**config.mk**
```make
export PLATFORM = asap7
export DESIGN_NAME = obstacle_field
export DESIGN_NICKNAME = d
export VERILOG_FILES = /design/src/rtl/car_dash_pkg.sv /design/src/rtl/obstacle_row_shift.sv /design/src/rtl/obstacle_field.sv
export SDC_FILE = /design/constraint.sdc
export NUM_CORES = 1
export LEC_CHECK = 0
export ABC_AREA = 1
export CAP_MARGIN = 5
export CORE_MARGIN = 2
export CORE_UTILIZATION = 45
export CORNER = BC
export DETAILED_ROUTE_END_ITERATION = 8
export DONT_BUFFER_PORTS = 1
export RECOVER_POWER = 100
export SYNTH_ARGS = -nofsm -noshare
export SYNTH_HDL_FRONTEND = slang
export SYNTH_SLANG_ARGS = --single-unit
```
**constraint.sdc**
```tcl
# times in ps, capacitances in fF
create_clock -name clk -period 620 [get_ports clk]
set_input_delay 93 -clock clk [delete_from_list [all_inputs] [get_ports clk]]
set_output_delay 93 -clock clk [all_outputs]
set_load 1 [all_outputs]
```
**src/rtl/car_dash_pkg.sv**
```systemverilog
// Shared types and constants for the car-dash obstacle field.
package car_dash_pkg;
  localparam int COLS = 16;
  localparam logic [COLS-1:0] BORDER_MASK = 16'b1000000110000001;
  localparam logic [1:0]      LIVES_INIT  = 2'd3;

  typedef enum logic [1:0] {
    IDLE = 2'd0,
    RUN  = 2'd1,
    HIT  = 2'd2,
    OVER = 2'd3
  } state_t;
endpackage

```
**src/rtl/obstacle_row_shift.sv**
```systemverilog
// ROWS x COLS scrolling field: row 0 loads on shift, rows move toward ROWS-1.
// Also supports a synchronous clear and a single-bit clear on the bottom row.
module obstacle_row_shift
  import car_dash_pkg::*;
#(
  parameter int ROWS = 8
)(
  input  logic                      clk,
  input  logic                      rst,
  input  logic                      i_clr,
  input  logic                      i_shift,
  input  logic [COLS-1:0]           i_row,
  input  logic                      i_bclr,
  input  logic [$clog2(COLS)-1:0]   i_bclr_col,
  output logic [ROWS-1:0][COLS-1:0] o_field
);
  logic [ROWS-1:0][COLS-1:0] r_field;

  always_ff @(posedge clk) begin
    if (rst || i_clr)
      r_field <= '0;
    else if (i_shift)
      r_field <= {r_field[ROWS-2:0], i_row};
    else if (i_bclr)
      r_field[ROWS-1][i_bclr_col] <= 1'b0;
  end

  assign o_field = r_field;
endmodule

```
**src/rtl/obstacle_field.sv**
```systemverilog
// Obstacle field consumer: scrolls generator rows, detects car hits, keeps score.
// Optional CAR_DASH_LIVES_EN gives three lives; a hit clears the struck cell.
module obstacle_field #(
  parameter int ROWS    = 8,
  parameter int COLS    = 16,
  parameter int SCORE_W = 16
)(
  input  logic                 clk,
  input  logic                 rst,
  input  logic                 start,
  input  logic                 tick,
  input  logic [0:15]          seq_in,
  input  logic [3:0]           player_col,
  output logic [ROWS*COLS-1:0] field_flat,
  output logic                 collision,
  output logic                 game_over,
  output logic [SCORE_W-1:0]   score,
  output logic [1:0]           lives,
  output logic [1:0]           state
);
  import car_dash_pkg::*;

  state_t                    r_state, w_next;
  logic [SCORE_W-1:0]        r_score;
  logic [ROWS-1:0][COLS-1:0] w_field;
  logic [COLS-1:0]           w_row;
  logic                      w_hit, w_shift, w_restart, w_bclr;

  // seq_in is MSB-first (bit 0 = leftmost); store rows column-indexed.
  always_comb begin
    w_row = '0;
    for (int c = 0; c < COLS; c++) w_row[c] = seq_in[c];
  end

  assign w_hit     = (r_state == RUN) && w_field[ROWS-1][player_col];
  assign w_shift   = (r_state == RUN) && !w_hit && tick;
  assign w_restart = start && ((r_state == IDLE) || (r_state == OVER));

  obstacle_row_shift #(.ROWS(ROWS)) u_rows (
    .clk        (clk),
    .rst        (rst),
    .i_clr      (w_restart),
    .i_shift    (w_shift),
    .i_row      (w_row),
    .i_bclr     (w_bclr),
    .i_bclr_col (player_col),
    .o_field    (w_field)
  );

`ifdef CAR_DASH_LIVES_EN
  logic [1:0] r_lives;
  always_ff @(posedge clk) begin
    if (rst || w_restart)    r_lives <= LIVES_INIT;
    else if (r_state == HIT) r_lives <= r_lives - 2'd1;
  end
  assign w_bclr = (r_state == HIT) && (r_lives > 2'd1);
  assign lives  = r_lives;
`else
  assign w_bclr = 1'b0;
  assign lives  = (r_state == OVER) ? 2'd0 : 2'd1;
`endif

  always_ff @(posedge clk) begin
    if (rst) r_state <= IDLE;
    else     r_state <= w_next;
  end

  always_comb begin
    w_next = r_state;
    case (r_state)
      IDLE: if (start) w_next = RUN;
      RUN:  if (w_hit) w_next = HIT;
`ifdef CAR_DASH_LIVES_EN
      HIT:  w_next = (r_lives > 2'd1) ? RUN : OVER;
`else
      HIT:  w_next = OVER;
`endif
      OVER: if (start) w_next = RUN;
      default: w_next = IDLE;
    endcase
  end

  always_comb begin
    collision = (r_state == HIT);
    game_over = (r_state == OVER);
    state     = r_state;
  end

  // Score saturates rather than wrapping.
  always_ff @(posedge clk) begin
    if (rst || w_restart)
      r_score <= '0;
    else if (w_shift && (r_score != {SCORE_W{1'b1}}))
      r_score <= r_score + 1'b1;
  end

  assign score      = r_score;
  assign field_flat = w_field;
endmodule

```
**After elaboration in Yosys (flattened, before gate mapping)**

Cells that the tools add are included.

- Add/sub/neg operators: 1
- Order comparisons: 1
- Equality and inequality tests: 6
- Mux-type cells: 7
- Reduce and logical (&&, ||, !) cells: 11

Operators by type and width:

| kind | number |
|---|---|
| $add A16 B1 Y16 const B | 1 |
| $mux W16 | 1 |
| $ne A16 B16 Y1 const B | 1 |
| $pmux W2 S3 | 1 |
| $logic_and A1 B1 Y1 | 5 |
| $lt A4 B5 Y1 const B | 1 |
| $bmux W1 S4 | 1 |
| $eq A2 B2 Y1 const B | 2 |
| $mux W2 | 2 |
| $eq A2 B1 Y1 const B | 1 |
| $logic_not A2 Y1 | 1 |
| $logic_or A1 B1 Y1 | 2 |
| $mux W1 | 2 |
| $ne A2 B1 Y1 const B | 1 |
| $ne A2 B2 Y1 const B | 1 |
| $reduce_and A2 Y1 | 1 |
| $reduce_or A2 Y1 | 1 |
| $logic_not A1 Y1 | 1 |

- Flip-flop bits (word level): 146
- Input port bits: 24
- Output and inout port bits: 150
- Logic and storage cells: 36

**Depth between registers and ports, before layout**

Gate-level depths: netlist (run 1).

- Depth in word-level cells: 7
- Gate-level depth with buffers: 11
- Mapped depth without buffers: 10

**Hierarchy**

A second synthesis (run 1) with hierarchy kept.

- Cells, all modules: 794
- Area total of the unflattened synthesis: 100.048 um2

By module, submodules not included:

| module | times used | cells each | area an instance (um2) | seq. area each (um2) |
|---|---|---|---|---|
| obstacle_row_shift | 1 | 590 | 76.297 | 37.325 |
| obstacle_field | 1 | 204 | 23.751 | 5.249 |

**Worst setup path before layout (run 1)**

Ideal clock, no wire load.

- Path type: in2reg
- Start: input player_col[1]
- End: register r_score[5], in the netlist score[5]
- Setup time: 14.9 ps
- Data arrival time: 248.7 ps
- Required time: 605.1 ps
- Slack: 356.3 ps
- Stages on the path: 11
- Buffers on the path: 2
- Path through: BUFx6f -> INVx3 -> AO21x1 -> OAI21x1 -> NOR2x1 -> INVx1 -> NAND2x1 -> NAND3x2 -> BUFx6f -> OAI21x1 -> AOI21x1

- Longest elaborated chain between the ends: 7

RTL lines:

| element | RTL line | RTL |
|---|---|---|
| start: declaration | obstacle_field.sv:13 | `input logic [3:0] player_col,` |
| $bmux W1 S4 | obstacle_field.sv:35 | `assign w_hit = (r_state == RUN) && w_field[ROWS-1][player_col];` |
| $mux W1 (not written as such) | obstacle_field.sv:35 |  |
| $logic_and A1 B1 Y1 | obstacle_field.sv:35 |  |
| $logic_not A1 Y1 | obstacle_field.sv:36 | `assign w_shift = (r_state == RUN) && !w_hit && tick;` |
| $logic_and A1 B1 Y1 (2 in series) | obstacle_field.sv:36 |  |
| $logic_and A1 B1 Y1 | obstacle_field.sv:93 | `else if (w_shift && (r_score != {SCORE_W{1'b1}}))` |
| end signal: assignment | obstacle_field.sv:94 | `r_score <= r_score + 1'b1;` |
| end: declaration | obstacle_field.sv:24 | `logic [SCORE_W-1:0] r_score;` |

No other way between the ends. The select of a mux whose other input is x is not followed.
A chain may end at the register's enable or synchronous reset.

**Final worst setup path (run 1)**

- Start: register u_rows.r_field (netlist bit u_rows.o_field[112])
- End: register r_score[7], in the netlist score[7]

- Longest elaborated chain between the ends: 7

RTL lines:

| element | RTL line | RTL |
|---|---|---|
| start: declaration | obstacle_row_shift.sv:17 | `logic [ROWS-1:0][COLS-1:0] r_field;` |
| start signal: assignment | obstacle_row_shift.sv:23 | `r_field <= {r_field[ROWS-2:0], i_row};` |
| $bmux W1 S4 | obstacle_field.sv:35 |  |
| $mux W1 (not written as such) | obstacle_field.sv:35 |  |
| $logic_and A1 B1 Y1 | obstacle_field.sv:35 |  |
| $logic_not A1 Y1 | obstacle_field.sv:36 |  |
| $logic_and A1 B1 Y1 (2 in series) | obstacle_field.sv:36 |  |
| $logic_and A1 B1 Y1 | obstacle_field.sv:93 |  |

No other way between the ends. The select of a mux whose other input is x is not followed.

==> results of run 1 <==
power breakdown:
| part | switching [W] | leakage [nW] | total (W) | internal [W] |
|---|---|---|---|---|
| Sequential | 0.0000181 | 24.0 | 0.000421 | 0.000403 |
| Combinational | 0.000144 | 32.0 | 0.000250 | 0.000106 |
| Clock | 0.000161 | 4.61 | 0.000350 | 0.000188 |
| Total | 0.000324 | 60.7 | 0.00102 | 0.000697 |
per-layer routing:
layer	wire [um]	global-route usage [%]
M2	760	14.0
M6	0	0
M3	991	13.5
M7	0	0
M5	118	2.29
M4	309	5.29
sequential cells by signal (all words and copies together), names as in the netlist:
name	cells
state	2
u_rows.o_field	128
score	16
kinds of logic after synthesis:
group           after synthesis
simple gates                303
buf+inv                     217
compound gates              202
flops                       146
xor+xnor                      9
other cells                   1
worst min path at each step:
stage	start	end	slack [ps]	depth (start not counted)
after detailed placement	score[15]	score[15]	36	1
after CTS	rst	state[1]	21	1
after global placement	score[15]	score[15]	36	1
after global routing	rst	state[1]	20	1
after floorplan	score[15]	score[15]	35	1
final	rst	state[1]	24	1
worst max-delay path, stage by stage, from the launching register on:
cell and delay, ps:
DFFHQNx1 42, INVx1 17, OAI21x1 12, OAI21x1 9, OAI21x1 14, NOR2x2 11
NOR3x1 124, BUFx2 108, AND3x1 42, NOR2x1 8
area by class of cell:
type / count / area (um2) / share of cell area [%]
sequential: 146 / 42.6 / 39.1
clock buffer: 18 / 3.81 / 3.50
timing repair buffer: 7 / 0.656 / 0.603
multi-input combinational: 514 / 49.5 / 45.5
inverter: 165 / 7.26 / 6.67
tap: 112 / 3.27 / 3.00
clock inverter: 13 / 1.65 / 1.51
tie: 1 / 0.0437 / 0.0402
Yosys cell counts (all sizes together):
master | instances | share of area (%)
OA211 | 1 | 0.11
AOI21 | 40 | 4.4
XOR2 | 9 | 1.4
AND2 | 7 | 0.58
NOR2 | 253 | 21
AND3 | 6 | 0.50
NAND3 | 15 | 2.4
NOR3 | 3 | 0.58
INV | 165 | 6.9
NAND2 | 17 | 1.4
OR4 | 2 | 0.19
BUF | 52 | 5.4
OAI21 | 41 | 4.5
AO21 | 120 | 10
DFFHQN | 146 | 40
TIELO | 1 | 0.042
stage by stage:
stage | cell area (um2) | setup WS (ps) | utilization (%) | total power, W
after global placement | 104 | 252 | 45.1 | 0.000671
after global routing | 109 | 157 | 47.3 | 0.00105
after floorplan | 105 | 356 | - | 0.000659
after detailed placement | 104 | 252 | 45.1 | 0.000671
final | 109 | 171 | 47.3 | 0.00102
after CTS | 109 | 303 | 47.4 | 0.00101
==> summary.md, run 1 <==
| Metric | Value |
|---|---|
| Outcome | `complete, but fails checks` |
| Failing checks | `max-capacitance violations, max-slew violations` |
| Post_cts resized | `0` |
| Leading cell type in the layout, fill and taps excluded | `NOR2x1` |
| Starting Density | `45.7%` |
| CP Data Required Time | `678 ps` |
| Global placer's final weighted congestion | `0.546` |
| HPWL Detailed | `1.66 mm` |
| Adder-cell share of the synthesized area | `0%` |
| Via count | `6270` |
| Compound-Gate Fraction of Synth Area | `19.1%` |
| Reg2reg setup slack | `171 ps` |
| Fraction of final layout cells sized beyond drive strength 1 | `6.83%` |
| End of the critical path | `score[7]` |
| Grt total ovfl | `0` |
| Final layout net count | `876` |
| Fillers | `1258` |
| Clk Latency, worst-skew pair | `62 ps` |
| Commonest cells after routing, fill and taps aside | `252 x NOR2x1, 163 x INVx1, 146 x DFFHQNx1` |
| Cell Area, Synth | `105 um2` |
| Vias in the first global route | `5850` |
| Fmax | `2220 MHz` |
| Clk sinks | `146` |
| CTS tree | `done` |
| Critical path class | `register to register` |
| Post-Route WL | `2.18 mm` |
| Fin. Hold Viols | `0` |
| Total Routing Usage GR | `7.11%` |
| Worst r2r src | `u_rows.o_field[112]` |
| Global-route wire length before repair | `3.29 mm` |
| H-tree lvl count | `4` |
| Cells after Synth | `878` |
| VDD IR max | `2.48 mV` |
| WHS | `23.6 ps` |
| Skew final | `4.22 ps` |
| Syn nets | `902` |
| Die area | `372 um2` |
| Post-route insts no fill | `976` |
| Xor-xnor portion of the synthesized cell area | `1.37%` |
| Simple-gate portion of the synthesized area | `26.8%` |
| Synth unique cells | `24` |
| Worst Path Arrival | `507 ps` |
| CP Max Fanout | `68` |
| Worst-Margin Slew | `330 ps` |
| Worst hold-check path type | `primary input to register` |
| Antenna Nets Post-Route | `0` |
| Die X | `19.3 um` |
| Site row count | `56` |
| # diodes | `0` |
| Critical R2R Capture | `score[7]` |
| Syn avg cell area | `0.120 um2` |
| Sequential share of the synthesized area | `40.4%` |
| I/O Buffers | `0` |
| Core area | `230 um2` |
| Min Tclk post-route | `449 ps` |
| Startpoint Class | `register` |
| Post-CTS Setup Bufs | `0` |
| WL per Instance | `2.23 um` |
| #FFs+latches synth | `146` |
| Top Ports | `174` |
| Max-slew violations | `85` |
| Die Ht | `19.3 um` |
| Worst setup EP type | `register` |
| Iteration-0 DRC Markers | `126` |
| Final setup viols | `0` |
| Drt drc | `0` |
| Root Driver | `BUFx4` |
| Drt first pass iters | `4` |
| Number of vias per cell | `6.42` |
| Period utilization | `72.5%` |
| LEAKAGE | `60.7 nW` |
| Largest family of logic cells by synthesized area | `simple AND/OR/NAND/NOR gates` |
| CTS clk-pin slew, worst paths | `13 ps` |
| Layout Area Growth over Synthesis | `3.32%` |
| Largest net degree at the start of global routing | `76` |
| Synth Warn # | `1` |
| Crit path launch | `u_rows.o_field[112]` |
| Cts hold-fix bufs | `0` |
| Slew headroom | `-2.99%` |
| R2R depth | `9` |
| Longest Clk Path Bufs | `2` |
| Total Neg Setup Slack | `0 ps` |
| Max-Cap Viols | `2` |
| Placed Cells | `945` |
| Pwr Density | `9380 nW/um2` |
| CTS Buf Count | `17` |
| RSZ-0062 raised after global routing | `no` |
No activity file was read; power rests on OpenSTA's default activity.
==> run 2, diff against run 1 <==
==> constraint.sdc (replaced) <==
# times in ps, capacitances in fF
create_clock -name clk -period 460 [get_ports clk]
set_input_delay 69 -clock clk [delete_from_list [all_inputs] [get_ports clk]]
set_output_delay 69 -clock clk [all_outputs]
set_load 1 [all_outputs]
==> summary.md, run 2 (synthesized netlist as in run 1, its figures left out) <==
| Metric | Value |
|---|---|
| Worst Hold Path Cells | `2` |
| Worst-Margin Slew | `375 ps` |
| Total Routing Usage GR | `7.03%` |
| HP Start | `seq_in[9]` |
| Startpoint Class | `register` |
| Critical path class | `register to register` |
| Die Ht | `19.3 um` |
| Worst hold-check path type | `primary input to register` |
| Pre-CTS setup slack | `143 ps` |
| Buf/Inv on CP | `2` |
| CP max-delay cell | `BUFx2` |
| Placed Cells | `949` |
| CTS Buf Count | `17` |
| Drt drc | `0` |
| Critical R2R Capture | `u_rows.o_field[60]` |
| Die area | `372 um2` |
| Post-route insts no fill | `980` |
| Max reg flops | `128` |
| CP Data Required Time | `512 ps` |
| Fillers | `1237` |
| WHS | `7.05 ps` |
| Global placer's final weighted congestion | `0.555` |
| Max-slew violations | `124` |
| Min Tclk post-route | `345 ps` |
| R2R depth | `7` |
| Commonest cells after routing, fill and taps aside | `252 x NOR2x1, 163 x INVx1, 146 x DFFHQNx1` |
| Cells along the critical path | `INVx1 -> NOR2x1 -> NOR2x1 -> AO21x2 -> BUFx2 -> AO21x1 -> NOR2x1` |
| Iteration-0 DRC Markers | `170` |
| Failing checks | `max-capacitance violations, max-slew violations` |
| Post_cts resized | `0` |
| Layout Area Growth over Synthesis | `4.43%` |
| CP Max Fanout | `123` |
| Die X | `19.3 um` |
| HPWL Detailed | `1.66 mm` |
| Post-layout util | `47.8%` |
| Final setup viols | `0` |
| H-tree lvl count | `4` |
| LEAKAGE | `62.4 nW` |
| End of the critical path | `u_rows.o_field[60]` |
| WL per Instance | `2.22 um` |
| Top Ports | `174` |
| RSZ-0062 raised after global routing | `no` |
| Vias in the first global route | `5970` |
| Pwr Density | `13200 nW/um2` |
| I/O Buffers | `0` |
| Crit path launch | `state[1]` |
| Crit path depth | `7` |
| Worst Path Arrival | `398 ps` |
| Fraction of final layout cells sized beyond drive strength 1 | `7.49%` |
| Worst setup EP type | `register` |
| Global-route wire length before repair | `3.25 mm` |
| Crit-path leading delay family | `buffers and inverters` |
| Fin. Hold Viols | `0` |
| CTS tree | `done` |
| Worst r2r src | `state[1]` |
| Largest net degree at the start of global routing | `124` |
| Total Neg Setup Slack | `0 ps` |
| Antenna Nets Post-Route | `0` |
| Starting Density | `45.7%` |
| CP dominant cell by count | `NOR2x1` |
| Clk Latency, worst-skew pair | `62 ps` |
| Max-Cap Viols | `1` |
| Site row count | `56` |
| Grt total ovfl | `0` |
| Reg2reg setup slack | `115 ps` |
| Post-CTS Setup Bufs | `0` |
| Period utilization | `75.1%` |
| Leading cell type in the layout, fill and taps excluded | `NOR2x1` |
| Setup WS post-layout | `115 ps` |
| Core area | `230 um2` |
| Number of vias per cell | `6.48` |
| Skew final | `4.13 ps` |
| Post-Route WL | `2.17 mm` |
| Slew headroom | `-17.3%` |
| CTS clk-pin slew, worst paths | `13 ps` |
| VDD IR max | `3.17 mV` |
| Root Driver | `BUFx4` |
| Max incr delay on CP | `109 ps` |
| Longest Clk Path Bufs | `2` |
| Final layout net count | `881` |
| Drt first pass iters | `2` |
| # diodes | `0` |
| Via count | `6347` |
| Fmax | `2900 MHz` |
| Clk sinks | `146` |
| Outcome | `complete, but fails checks` |
run 2: worst min-delay path by stage:
stage | end | slack (ps)
2_1_floorplan | score[15] | 35
3_3_place_gp | score[15] | 36
3_5_place_dp | score[15] | 37
4_1_cts | u_rows.o_field[10] | 5
5_1_grt | u_rows.o_field[9] | 4
6_report | u_rows.o_field[9] | 7
run 2: layout make-up:
class	instances	area [um2]	area share, %
tap	112	3.27	2.97
multi-input combinational	514	49.7	45.2
tie	1	0.0437	0.0398
clock inverter	4	0.321	0.292
inverter	165	7.26	6.60
clock buffer	26	5.57	5.06
sequential	146	42.6	38.7
timing repair buffer	12	1.24	1.13
run 2: repair_timing:
item,4_1_cts,5_1_grt
setup endpoints to repair,0,0
hold endpoints to repair,1,0
hold buffers,1,0
run 2: where the power goes:
part	internal [W]	switching, W
logic	0.000146	0.000195
registers	0.000544	0.0000242
clock network	0.000344	0.000194
run 2: worst reg2reg max path: cells and delay by family (launching register included):
family,cells,stage delay [ps]
simple gates,3,43
buf+inv,2,127
compound gates,2,122
flops,1,45
run 2: metal layers:
layer  part of all wire (%)  track usage, %  routed length (um)
M2                       36            13.7                 772
M3                       45            13.6                 978
M4                       14            5.06                 302
M5                      5.5            2.22                 119
M6                        0               0                   0
M7                        0               0                   0
run 2: through the flow:
stage	area, um2	power (W)
3_3_place_gp	104	0.000906
2_1_floorplan	105	0.000888
5_1_grt	110	0.00149
3_5_place_dp	104	0.000905
6_report	110	0.00145
4_1_cts	110	0.00144
==> run 3, diff against run 2 <==
==> constraint.sdc (replaced) <==
# times in ps, capacitances in fF
create_clock -name clk -period 300 [get_ports clk]
set_input_delay 45 -clock clk [delete_from_list [all_inputs] [get_ports clk]]
set_output_delay 45 -clock clk [all_outputs]
set_load 1 [all_outputs]
==> summary.md, run 3 (synthesized netlist as in run 1, its figures left out) <==
| Metric | Value |
|---|---|
| Worst Path Arrival | `319 ps` |
| WHS | `6.03 ps` |
| Sequential standard cell area | `42.6 um2` |
| CP Data Required Time | `354 ps` |
| Fillers | `1227` |
| Startpoint Class | `register` |
| RSZ-0062 raised after global routing | `no` |
| Via count | `6469` |
| Post_cts resized | `0` |
| H-tree lvl count | `4` |
| Final layout net count | `925` |
| Max incr delay on CP | `58 ps` |
| Core area | `230 um2` |
| Pwr Density | `19100 nW/um2` |
| I/O Buffers | `0` |
| Worst hold-check path type | `primary input to register` |
| Drt drc | `0` |
| Post-Route WL | `2.21 mm` |
| CP max-delay cell | `BUFx2` |
| VDD IR max | `5.44 mV` |
| Switching power | `0.000696 W` |
| Fin. Hold Viols | `0` |
| Iteration-0 DRC Markers | `172` |
| Global placer's final weighted congestion | `0.546` |
| Antenna Nets Post-Route | `0` |
| Die Ht | `19.3 um` |
| Outcome | `finished, final reports clean` |
| Critical path class | `register to register` |
| Cells along the critical path | `INVx1 -> OAI21x1 -> OAI21x1 -> OAI21x1 -> NOR2x2 -> NOR3x1 -> BUFx2 -> AO21x1 -> NOR2x1` |
| Worst setup EP type | `register` |
| Multi-input gate area | `49.4 um2` |
| Max-Cap Viols | `0` |
| Top sig layer | `M5` |
| Layout Area Growth over Synthesis | `7.84%` |
| Min Tclk post-route | `265 ps` |
| Max reg flops | `128` |
| Fraction of final layout cells sized beyond drive strength 1 | `11.9%` |
| CP dominant cell by count | `OAI21x1` |
| Die area | `372 um2` |
| Clk sinks | `146` |
| Total Routing Usage GR | `7.13%` |
| Switch share | `32.1%` |
| CTS Buf Count | `17` |
| Post-CTS Setup Bufs | `0` |
| Sequential share of power | `40.1%` |
| Fmax | `3770 MHz` |
| Grt total ovfl | `0` |
| Root Driver | `BUFx4` |
| Total Neg Setup Slack | `0 ps` |
| Wire length on M4 | `288 um` |
| Commonest cells after routing, fill and taps aside | `252 x NOR2x1, 163 x INVx1, 146 x DFFHQNx1` |
| Combinational share of power | `23.1%` |
| LEAKAGE | `64.8 nW` |
| Max-slew violations | `0` |
| CTS clk-pin slew, worst paths | `14 ps` |
| Worst-Margin Slew | `145 ps` |
| Drt first pass iters | `4` |
| # diodes | `0` |
| Number of vias per cell | `6.31` |
| Clk pwr share | `36.8%` |
| HPWL Detailed | `1.70 mm` |
| Routed length on M3 | `1.03 mm` |
| Clk Latency, worst-skew pair | `64 ps` |
| Vias in the first global route | `5994` |
| Site row count | `56` |
| Starting Density | `45.7%` |
| Die X | `19.3 um` |
| Leading cell type in the layout, fill and taps excluded | `NOR2x1` |
| Top Ports | `174` |
| Routed M2 length | `783 um` |
| Global-route wire length before repair | `3.28 mm` |
| Largest net degree at the start of global routing | `53` |
| Final setup viols | `0` |
| Longest Clk Path Bufs | `2` |
| Skew final | `4.33 ps` |
| WL per Instance | `2.15 um` |
| Internal power | `0.00148 W` |
| Period utilization | `88.3%` |
| CTS tree | `done` |
| CP Max Fanout | `25` |
| Slew headroom | `54.8%` |
run 3: changes by cell type in the layout (fill, tap and decap cells not counted), sizes merged:
cell,delta
INV,+5
BUF,+38
CKINVDC,+3
run 3: power by group through the flow:
| stage | Combinational [W] | Sequential, W | Clock, W |
|---|---|---|---|
| 2_1_floorplan | 0.000473 | 0.000889 | 0 |
| 3_3_place_gp | 0.000486 | 0.000897 | 0 |
| 3_5_place_dp | 0.000486 | 0.000897 | 0 |
| 4_1_cts | 0.000511 | 0.000872 | 0.000809 |
| 5_1_grt | 0.000533 | 0.000874 | 0.000831 |
| 6_report | 0.000502 | 0.000871 | 0.000798 |
run 3: final timing paths:
path	slack [ps]	startpoint	cells past startpoint	endpoint
max	35	u_rows.o_field[112]	9	u_rows.o_field[51]
min	6	seq_in[9]	4	u_rows.o_field[9]
max reg2reg	35	u_rows.o_field[112]	9	u_rows.o_field[51]
min reg2reg	37	score[15]	1	score[15]
run 3: worst max-delay path, delay by kind of cell, from the launching register on:
family,cells,cell delay (ps)
and+or+nand+nor,3,67
DFF,1,42
buffers and inverters,2,77
AOI/OAI and AO/OA,4,61
run 3: metrics by stage:
stage | cells | worst slack, ps | utilization, % | instance area [um2] | total power, W
2_1_floorplan | 878 | 84.3 | - | 105 | 0.00136
3_3_place_gp | 958 | 49.3 | 45.6 | 105 | 0.00138
3_5_place_dp | 958 | 47.6 | 45.6 | 105 | 0.00138
4_1_cts | 1026 | 43.1 | 49.5 | 114 | 0.00219
5_1_grt | 1026 | 19.4 | 49.3 | 114 | 0.00224
6_report | 1026 | 35.0 | 49.3 | 114 | 0.00217
run 3: repair_timing:
item | CTS | global route
hold endpoints to repair | 18 | 0
setup endpoints to repair | 0 | 0
hold buffers | 36 | 0
run 3: area by class of cell:
class                   count  area share, %
well taps                 112           2.88
inverters                 165           6.39
clock inverters            12           1.72
flip-flops and latches    146           37.5
multi-input cells         514           43.5
repair buffers             56           4.11
clock buffers              20           3.84
tie cells                   1         0.0385
run 3: routing by layer:
layer / up-vias / track usage, %
M6: 0 / 0
M3: 297 / 14.1
M4: 116 / 4.95
M2: 3353 / 13.9
M5: 0 / 2.06
M1: 2703 / -
M7: - / 0
